### src/rtl/delay_slot_ctrl.sv
// rtl/delay_slot_ctrl.sv - delay-slot / bubble controller between fetch and decode
//
// Purpose:
//   Classifies each instruction entering decode as branch class, memory class
//   or other, and inserts a per-class number of NOP bubbles after a qualifying
//   instruction. Each class selects either squash mode, where the bubble
//   replaces the following instruction, or stall mode, where fetch holds so the
//   following instruction is preserved. A saturating counter records the
//   number of bubbles issued.
//
// Ports:
//   clk          in   1      rising-edge clock
//   reset        in   1      synchronous, active-high; overrides en
//   en           in   1      pipeline advance; 0 freezes all state
//   flush        in   1      with en=1, drops outstanding bubbles
//   instr_in     in   WIDTH  instruction from fetch (WIDTH >= 32)
//   instr_out    out  WIDTH  instruction to decode (NOP during bubbles)
//   bubble       out  1      instr_out is an inserted NOP
//   stall_fetch  out  1      fetch must re-present instr_in next cycle
//   slot_cnt     out  4      bubbles remaining, including the current one
//   bubble_total out  16     bubbles issued, saturating at 16'hFFFF

module delay_slot_ctrl #(
    parameter int               WIDTH     = 32,
    parameter int               BR_SLOTS  = 1,
    parameter int               MEM_SLOTS = 1,
    parameter bit               BR_STALL  = 1'b0,
    parameter bit               MEM_STALL = 1'b1,
    parameter logic [WIDTH-1:0] NOP       = 32'h910003FF
) (
    input  logic             clk,
    input  logic             reset,
    input  logic             en,
    input  logic             flush,
    input  logic [WIDTH-1:0] instr_in,
    output logic [WIDTH-1:0] instr_out,
    output logic             bubble,
    output logic             stall_fetch,
    output logic [3:0]       slot_cnt,
    output logic [15:0]      bubble_total
);

    localparam logic [3:0] BR_N  = 4'(BR_SLOTS);
    localparam logic [3:0] MEM_N = 4'(MEM_SLOTS);

    typedef enum logic {
        IDLE = 1'b0,
        BUSY = 1'b1
    } state_t;

    state_t      state;
    state_t      state_next;
    logic [3:0]  cnt_next;
    logic        mode;
    logic        mode_next;
    logic [15:0] total_next;
    logic        is_branch;
    logic        is_mem;

    // The two class patterns are disjoint: memory class needs bits 28:26 = 110.
    assign is_branch = (instr_in[28:26] == 3'b101);
    assign is_mem    = (instr_in[31:23] == 9'b111110000) && !instr_in[21];

    always_ff @(posedge clk) begin
        if (reset) begin
            state        <= IDLE;
            slot_cnt     <= 4'd0;
            mode         <= 1'b0;
            bubble_total <= 16'd0;
        end else begin
            state        <= state_next;
            slot_cnt     <= cnt_next;
            mode         <= mode_next;
            bubble_total <= total_next;
        end
    end

    // Next-state logic. state mirrors (slot_cnt != 0); both are updated here
    // together so they can never disagree.
    always_comb begin
        state_next = state;
        cnt_next   = slot_cnt;
        mode_next  = mode;
        total_next = bubble_total;
        if (en) begin
            if (flush) begin
                // Flush wins over both decrement and a new load; the bubble
                // being shown on a flushed edge is not counted as issued.
                state_next = IDLE;
                cnt_next   = 4'd0;
            end else begin
                case (state)
                    IDLE: begin
                        if (is_branch && (BR_N != 4'd0)) begin
                            state_next = BUSY;
                            cnt_next   = BR_N;
                            mode_next  = BR_STALL;
                        end else if (is_mem && (MEM_N != 4'd0)) begin
                            state_next = BUSY;
                            cnt_next   = MEM_N;
                            mode_next  = MEM_STALL;
                        end
                    end
                    BUSY: begin
                        cnt_next = slot_cnt - 4'd1;
                        if (bubble_total != 16'hFFFF) begin
                            total_next = bubble_total + 16'd1;
                        end
                        if (slot_cnt == 4'd1) begin
                            state_next = IDLE;
                        end
                    end
                    default: begin
                        state_next = IDLE;
                        cnt_next   = 4'd0;
                    end
                endcase
            end
        end
    end

    // Outputs depend only on registered state and instr_in, never on en/flush.
    always_comb begin
        bubble      = 1'b0;
        stall_fetch = 1'b0;
        instr_out   = instr_in;
        if (slot_cnt != 4'd0) begin
            bubble      = 1'b1;
            stall_fetch = mode;
            instr_out   = NOP;
        end
    end

endmodule

### config.mk
export PLATFORM = ihp-sg13g2
export DESIGN_NAME = delay_slot_ctrl
export DESIGN_NICKNAME = d
export VERILOG_FILES = /design/src/rtl/delay_slot_ctrl.sv
export SDC_FILE = /design/constraint.sdc
export NUM_CORES = 1
export LEC_CHECK = 0
export ABC_AREA = 1
export BUFFER_PORTS_ARGS = -buffer_cell sg13g2_buf_2
export CORE_UTILIZATION = 51
export DETAILED_ROUTE_END_ITERATION = 7
export HOLD_SLACK_MARGIN = 0.06
export PLACE_DENSITY_LB_ADDON = 0.15
export SLEW_MARGIN = 20
export SYNTH_ARGS = -nofsm -noshare
export SYNTH_HDL_FRONTEND = slang
export SYNTH_SLANG_ARGS = --single-unit
export TNS_END_PERCENT = 50
### constraint.sdc
create_clock -name clk -period 5.2 [get_ports clk]
set_clock_uncertainty 0.2 [all_clocks]
set_input_delay 1.04 -clock clk [delete_from_list [all_inputs] [get_ports clk]]
set_output_delay 1.04 -clock clk [all_outputs]
set_load 0.03 [all_outputs]
## Yosys cells after proc, flatten, opt, wreduce, memory -nomap -nowiden

Cells that the tools add are included.

- ROM bits: 0
- Memories kept: 0
- Bits in latches: 0
- Bits of input ports: 36
- Bits in writable memories: 0
- Output and inout bits: 54
- Logic and storage cells: 34
- Register bits after elaboration: 22

- Eq/ne operators: 5
- Shifts and indexed selects: 0
- Bitwise logic cells: 2
- $lt $le $gt $ge: 0
- Reduce and logical (&&, ||, !) cells: 7
- Multiplexer cells: 14
- $mul: 0
- Div/mod/pow operators: 0
- $add $sub $neg: 2

Operators by type and width:

| kind | count |
|---|---|
| 32-bit 2-to-1 mux | 1 |
| 16-bit by 1-bit adder with 16-bit output, second input constant | 1 |
| 16-bit != test, second input constant | 1 |
| 4-bit 2-to-1 mux | 3 |
| 9-bit equality test, second input constant | 1 |
| 1-bit 2-to-1 mux | 8 |
| 4-bit case mux with 2 select lines | 1 |
| 4-bit AND reduction | 2 |
| 4-bit by 1-bit equality test with 1-bit output, second input constant | 1 |
| 4-bit != test, second input constant | 1 |
| 4-bit nonzero test | 1 |
| 4-bit by 1-bit subtractor with 4-bit output, second input constant | 1 |
| 3-bit equality test, second input constant | 1 |
| 1-bit inverter | 2 |
| 1-bit case mux with 2 select lines | 1 |
| 2-bit AND reduction | 1 |
| 2-bit nonzero test | 1 |
| 1-bit logical AND | 1 |
| 1-bit zero test | 1 |

## Logic depth before layout (Yosys ltp)

Gate-level depths: netlist of run 1.

- Word-level depth: 6
- Depth in mapped cells: 12
- Depth with buffers taken out: 11

## Worst setup path after synthesis of run 1

OpenSTA, ideal clock, no wires.

- Path kind: input port to output port
- Start: input instr_in[27]
- End: output instr_out[27]
- Path buffers: 0
- Arrival: 1286 ps
- Stages: 2
- Data required time: 3960 ps
- Slack: 2674 ps
- Cell sequence: inv_1 -> nor2_1

- Word-level cells in the longest chain between the ends: 1

RTL lines:

| item | RTL line | source |
|---|---|---|
| start: declaration | 35 | `input logic [WIDTH-1:0] instr_in,` |
| 32-bit 2-to-1 mux | 127 | `if (slot_cnt != 4'd0) begin` |
| end: declaration | 36 | `output logic [WIDTH-1:0] instr_out,` |

Every way passes these cells.

## Final worst setup path of run 1

- Start: input instr_in[26]
- End: output instr_out[26]

The elaborated chain is that of the path after synthesis.

==> results.py, run 1 <==
metrics = {
    "outcome": {
        "run_status": "complete, no violations",
    },
    "logic_synthesis": {
        "synth_cells": 208,
        "yosys-top-cells-count": "nand2_1 (26), nor2_1 (25), dfrbpq_1 (22), inv_1 (20), nand3_1 (20)",
        "ys_seq_area_share_pct": 39.44,
        "ys_seq_elements": 22,
        "synth.area.top_cells": "dfrbpq_1 (39%), nand2_1 (6.9%), nand3_1 (6.6%)",
        "synth-main-ff-cell": "dfrbpq_1",
        "ys_warn_count": 1,
        "synth_top_area_cell": "dfrbpq_1",
        "synth.top_cell.area_share_pct": 39.44,
        "synth_area_per_cell_sq_um": 13.14,
        "post_synth_num_cell_types": 26,
        "synth_area_sq_um": 2732,
        "yosysMostFrequentCell": "nand2_1",
    },
    "clock_tree": {
        "numCtsBuffers": 5,
        "numClockSinks": 22,
        "post-cts-setup-buffers": 0,
        "cts_tree": "done",
        "cts.clk_slew.worst_paths_ps": 40,
        "cts_buffer_depth": 2,
        "cts.htree.levels": 2,
        "post_cts_resized": 0,
        "root_buffer": "buf_4",
        "holdBufCountCts": 0,
        "clk_latency_ps": 190,
    },
    "setup_path": {
        "cp_max_fo": 3,
        "required_ps": 3960,
        "start_kind": "primary input",
        "crit_buf_inv": 2,
        "cp_slowest_cell": "buf_2",
        "critPathMaxStageDelay_ps": 140,
        "cpLargestDelayFamily": "buffers and inverters",
        "cp_cell_sequence": "buf_2, nor2b_1, buf_2",
        "path_common_cell": "buf_2",
        "end_kind": "output pin",
        "arrival_ps": 1340,
        "critPathKind": "primary input to output pin",
    },
    "timing": {
        "rsz0062_at_grt": "no",
        "max_freq_ghz": 0.3869,
        "finalHoldViolations": 0,
        "maxSlewHeadroom_pct": 90.96,
        "layout_min_cycle_time_ps": 2584,
        "drv_fanout": 0,
        "tns_ps": 0,
        "drv_slew": 0,
        "hold_slack_ps": 97.55,
        "fin_crit_sh_pct": 49.70,
        "setup_viol": 0,
        "tightest_slew_ps": 226.6,
    },
    "route": {
        "metal4WireLength_um": 81,
        "dr_wl_metal3_um": 2024,
        "wl_per_cell_um": 19.68,
        "drt_iter0_markers": 94,
        "drtAntennaViolNets": 0,
        "via_per_inst": 4.771,
        "drt_wl_total_um": 6454,
        "firstDrtPassIters": 4,
        "wl_metal2_um": 4348,
        "vias": 1565,
        "drcViolationCount": 0,
        "top_layer": "Metal4",
    },
    "power_and_ir_drop": {
        "p_per_area_nw_per_um2": 107.8,
        "max-vdd-ir-drop_mv": 1.363,
        "p_leak_uw": 0.08879,
    },
    "floorplanning": {
        "tap-cell-count": 0,
        "ios": 90,
        "initial_core_util_pct": 55.41,
        "die_w_um": 108.2,
        "rows": 18,
        "core_sq_um": 4932,
        "dieHeight_um": 108.2,
        "dieArea_sq_um": 11710,
    },
    "grt": {
        "antenna_found_initial": 0,
        "overflow": 0,
        "grt_use_total_pct": 7.752,
        "grt_pass1_vias": 1570,
        "grt_pass1_wl_um": 10230,
        "grt_start_max_net_pins": 9,
    },
    "finish": {
        "final_net_count": 364,
        "antenna_cells": 0,
        "finalNonFillerCells": 328,
        "area_growth_pct": 37.78,
        "fin_util_pct": 76.34,
        "fill_cells": 259,
        "drive_gt1_share_pct": 32.01,
    },
    "worst_hold_path": {
        "hold_class": "register to register",
    },
    "run": {
        "cap_viol_max_count": 0,
    },
    "placement": {
        "dp_cells": 321,
        "gp_congestion": 0.4862,
        "io_buffers": 89,
        "hpwlAfterDp_um": 5578,
    },
}
sequential cells by signal (all words and copies together), names as in the netlist:
signal / flops
state: 1
slot_cnt: 4
mode: 1
bubble_total: 16
cell type report:
| class | count | area (sq um) | share of cell area [%] |
|---|---|---|---|
| multi-input combinational | 156 | 1437 | 38.17 |
| sequential | 22 | 1078 | 28.63 |
| timing repair buffer | 99 | 880.0 | 23.37 |
| tie | 22 | 159.7 | 4.241 |
| inverter | 22 | 127.0 | 3.373 |
| clock buffer | 5 | 72.58 | 1.928 |
| clock inverter | 2 | 10.89 | 0.2892 |
power by group:
| part | internal (uW) | switching [uW] |
|---|---|---|
| Sequential | 232 | 1.90 |
| Clock | 36.6 | 37.1 |
| Combinational | 35.1 | 63.0 |
path summary, 6_finish.rpt:
check	end	slack (ps)	cells after the start	start
min reg2reg	mode	100	2	mode
min	mode	100	2	mode
max	instr_out[26]	2620	3	instr_in[26]
max reg2reg	bubble_total[7]	3020	12	bubble_total[0]
layout by cell type, fill, tap and decap left out:
cell type,netlist,routed
nor2b_1,19,19
nand2_1,26,26
inv_2,1,1
nor4_1,2,2
buf_2,1,89
nand3_1,20,20
a22oi_1,1,1
xnor2_1,11,11
nor3_1,3,3
a21oi_1,15,15
nand2b_1,13,13
nor2_2,4,4
nand3b_1,2,2
nand2_2,2,2
or3_1,1,1
dfrbpq_1,22,22
inv_4,1,1
tiehi,1,22
o21ai_1,6,6
buf_1,3,10
nor3_2,3,3
nand4_1,3,3
inv_1,20,22
buf_4,2,5
nor2_1,25,25
kinds of logic (layout without fill, tap and decap cells):
| group | after synthesis | in the layout | share of synthesized area (%) |
|---|---|---|---|
| other cells | 1 | 22 | 0.2656 |
| flops | 22 | 22 | 39.44 |
| compound gates | 22 | 22 | 7.369 |
| buf+inv | 29 | 128 | 7.703 |
| xor+xnor | 11 | 11 | 5.843 |
| simple gates | 123 | 123 | 39.38 |
stage by stage:
step / cell area [sq um] / power (uW) / setup slack [ps]
global route: 3765 / 421.6 / 2494
detailed placement: 3681 / 334.9 / 2619
global placement: 3681 / 333.4 / 2642
floorplan: 2885 / 295.2 / 2674
finish: 3765 / 405.8 / 2616
CTS: 3765 / 408.5 / 2619
worst reg2reg max path, stage by stage (launching register included):
cell      delay, ps
dfrbpq_1        240
nand2_2         100
nor3_2          140
nand4_1         240
nor3_2          190
nand4_1         200
nor3_2          120
nand3_1         120
buf_1           160
buf_1           170
nand3_1          60
nand2_1          50
nor2_1           60
per-layer routing:
layer | global-route usage, % | vias to the layer above
Metal5 | 0 | -
Metal1 | - | 903
Metal2 | 23.91 | 643
Metal4 | 0 | 0
Metal3 | 9.132 | 19
No activity file was read; power rests on OpenSTA's default activity.
==> run 2, diff against run 1 <==
CORE_UTILIZATION = 47   (was 51)
clock period = 2.4 ns   (was 5.2 ns; I/O delays follow)
==> results.py, run 2 (synthesized netlist as in run 1, its figures left out) <==
metrics = {
    "run": {
        "cap_viol_max_count": 0,
    },
    "finish": {
        "largest-register": "bubble_total",
        "final_area_sq_um": 3779,
        "fill_cells": 318,
        "drive_gt1_share_pct": 31.82,
        "final_net_count": 366,
        "reg.largest.list": "bubble_total x16, slot_cnt x4",
        "layout_commonest_cell": "buf_2",
        "mostFrequentLayoutCells": "buf_2 (89), nand2_1 (26), nor2_1 (25)",
        "area_growth_pct": 38.31,
        "antenna_cells": 0,
        "largest_reg_flops": 16,
    },
    "clock_tree": {
        "root_buffer": "buf_4",
        "cts.htree.levels": 2,
        "cts_buffer_depth": 2,
        "numCtsBuffers": 5,
        "cts.clk_slew.worst_paths_ps": 40,
        "clk_latency_ps": 190,
        "numClockSinks": 22,
        "cts_tree": "done",
    },
    "route": {
        "firstDrtPassIters": 4,
        "drt_iter0_markers": 96,
        "drcViolationCount": 0,
        "drt_wl_total_um": 6780,
        "via_per_inst": 4.930,
        "vias": 1627,
        "drtAntennaViolNets": 0,
        "wl_per_cell_um": 20.55,
    },
    "worst_hold_path": {
        "min_to": "mode",
        "hold_path_depth": 2,
        "hp-start": "mode",
        "hold_class": "register to register",
    },
    "floorplanning": {
        "initial_core_util_pct": 50.17,
        "tap-cell-count": 0,
        "dieHeight_um": 111.3,
        "dieArea_sq_um": 12380,
        "rows": 19,
        "ios": 90,
        "die_w_um": 111.3,
        "core_sq_um": 5447,
    },
    "grt": {
        "grt_pass1_wl_um": 10400,
        "antenna_found_initial": 0,
        "grt_pass1_vias": 1609,
        "grt_use_total_pct": 7.626,
        "overflow": 0,
        "grt_start_max_net_pins": 9,
    },
    "power_and_ir_drop": {
        "comb_power_share_pct": 24.1,
        "switching_share_pct": 24.79,
        "p_per_area_nw_per_um2": 231.6,
        "max-vdd-ir-drop_mv": 2.051,
        "p_int_uw": 658.2,
        "p_leak_uw": 0.1171,
        "switching_power_uw": 217.0,
        "pwr-share-seq_pct": 57.9,
        "pwr-share-clk_pct": 17.9,
    },
    "placement": {
        "io_buffers": 89,
        "gp_congestion": 0.4721,
        "place_area_sq_um": 3681,
        "hpwlAfterDp_um": 5806,
    },
    "timing": {
        "tightest_slew_ps": 243.3,
        "drv_fanout": 0,
        "maxSlewHeadroom_pct": 90.30,
        "drv_slew": 0,
        "layout_min_cycle_time_ps": 2213,
        "fin_crit_sh_pct": 92.20,
        "setup_viol": 0,
        "hold_slack_ps": 97.43,
        "max_freq_ghz": 0.4519,
        "finalHoldViolations": 0,
    },
    "outcome": {
        "run_status": "complete, no violations",
    },
    "setup_path": {
        "r2r_slack_ps": 190,
        "required_ps": 2270,
        "start_kind": "register",
        "cp_cell_sequence": "nand2_2, nor3_2, nand4_1, nor3_2, nand4_1, nor3_2, nand3_1, buf_1, buf_1, nand3_1, nand2_1, nor2_1",
        "r2r-end": "bubble_total[9]",
        "r2r-start": "bubble_total[0]",
        "cp-startpoint": "bubble_total[0]",
        "arrival_ps": 2080,
        "critPathKind": "register to register",
        "cp_max_fo": 8,
        "rr_worst_depth": 12,
        "end_kind": "register",
        "path_common_cell": "nor3_2",
        "cp_slowest_cell": "nand4_1",
        "critPathMaxStageDelay_ps": 260,
    },
}
-- run 2: final cells by class --
| type | count | area, sq um | share of cell area, % |
|---|---|---|---|
| clock inverter | 2 | 10.89 | 0.2880 |
| timing repair buffer | 101 | 894.5 | 23.67 |
| sequential | 22 | 1078 | 28.52 |
| inverter | 22 | 127.0 | 3.361 |
| clock buffer | 5 | 72.58 | 1.920 |
| tie | 22 | 159.7 | 4.225 |
| multi-input combinational | 156 | 1437 | 38.02 |
-- run 2: worst max-delay path, delay by kind of cell (launching register included) --
| family | cells | cell delay (ps) |
|---|---|---|
| DFF | 1 | 240 |
| and+or+nand+nor | 10 | 1310 |
| buffers and inverters | 2 | 340 |
-- run 2: stage by stage --
step | setup TNS [ps] | setup slack [ps] | power [uW] | util, % | cells
2_1_floorplan | 0 | 523.6 | 639.6 | - | 229
3_3_place_gp | 0 | 337.9 | 723.5 | 67.59 | 321
3_5_place_dp | 0 | 173.0 | 725.7 | 67.59 | 321
4_1_cts | 0 | 153.8 | 881.4 | 69.12 | 328
5_1_grt | -48.51 | -16.29 | 911.3 | 69.39 | 330
6_report | 0 | 187.3 | 875.3 | 69.39 | 330
-- run 2: power groups by stage --
| stage | logic (uW) | registers (uW) | clock network (uW) |
|---|---|---|---|
| floorplan | 122 | 518 | 0 |
| global placement | 210 | 513 | 0 |
| detailed placement | 212 | 513 | 0 |
| CTS | 213 | 507 | 161 |
| global route | 227 | 507 | 177 |
| finish | 211 | 507 | 157 |
-- run 2: worst max path at each step --
stage,endpoint,cells past startpoint
after floorplan,bubble_total[9],12
after global placement,bubble_total[8],12
after detailed placement,bubble_total[7],12
after CTS,bubble_total[7],12
after global routing,bubble_total[7],12
final,bubble_total[9],12
-- run 2: repair_timing --
action | in CTS | in global routing
setup endpoints to repair | 0 | 8
hold endpoints to repair | 0 | 0
hold buffers | 0 | 0
setup buffers | 0 | 2
gates resized for setup | 0 | 0
-- run 2: per-layer routing --
metal   up-vias  routed length, um  track usage (%)
Metal1      902                  -                -
Metal2      685               4118            21.24
Metal3       40               2533            10.64
Metal4        0                128                0
Metal5        -                  0                0
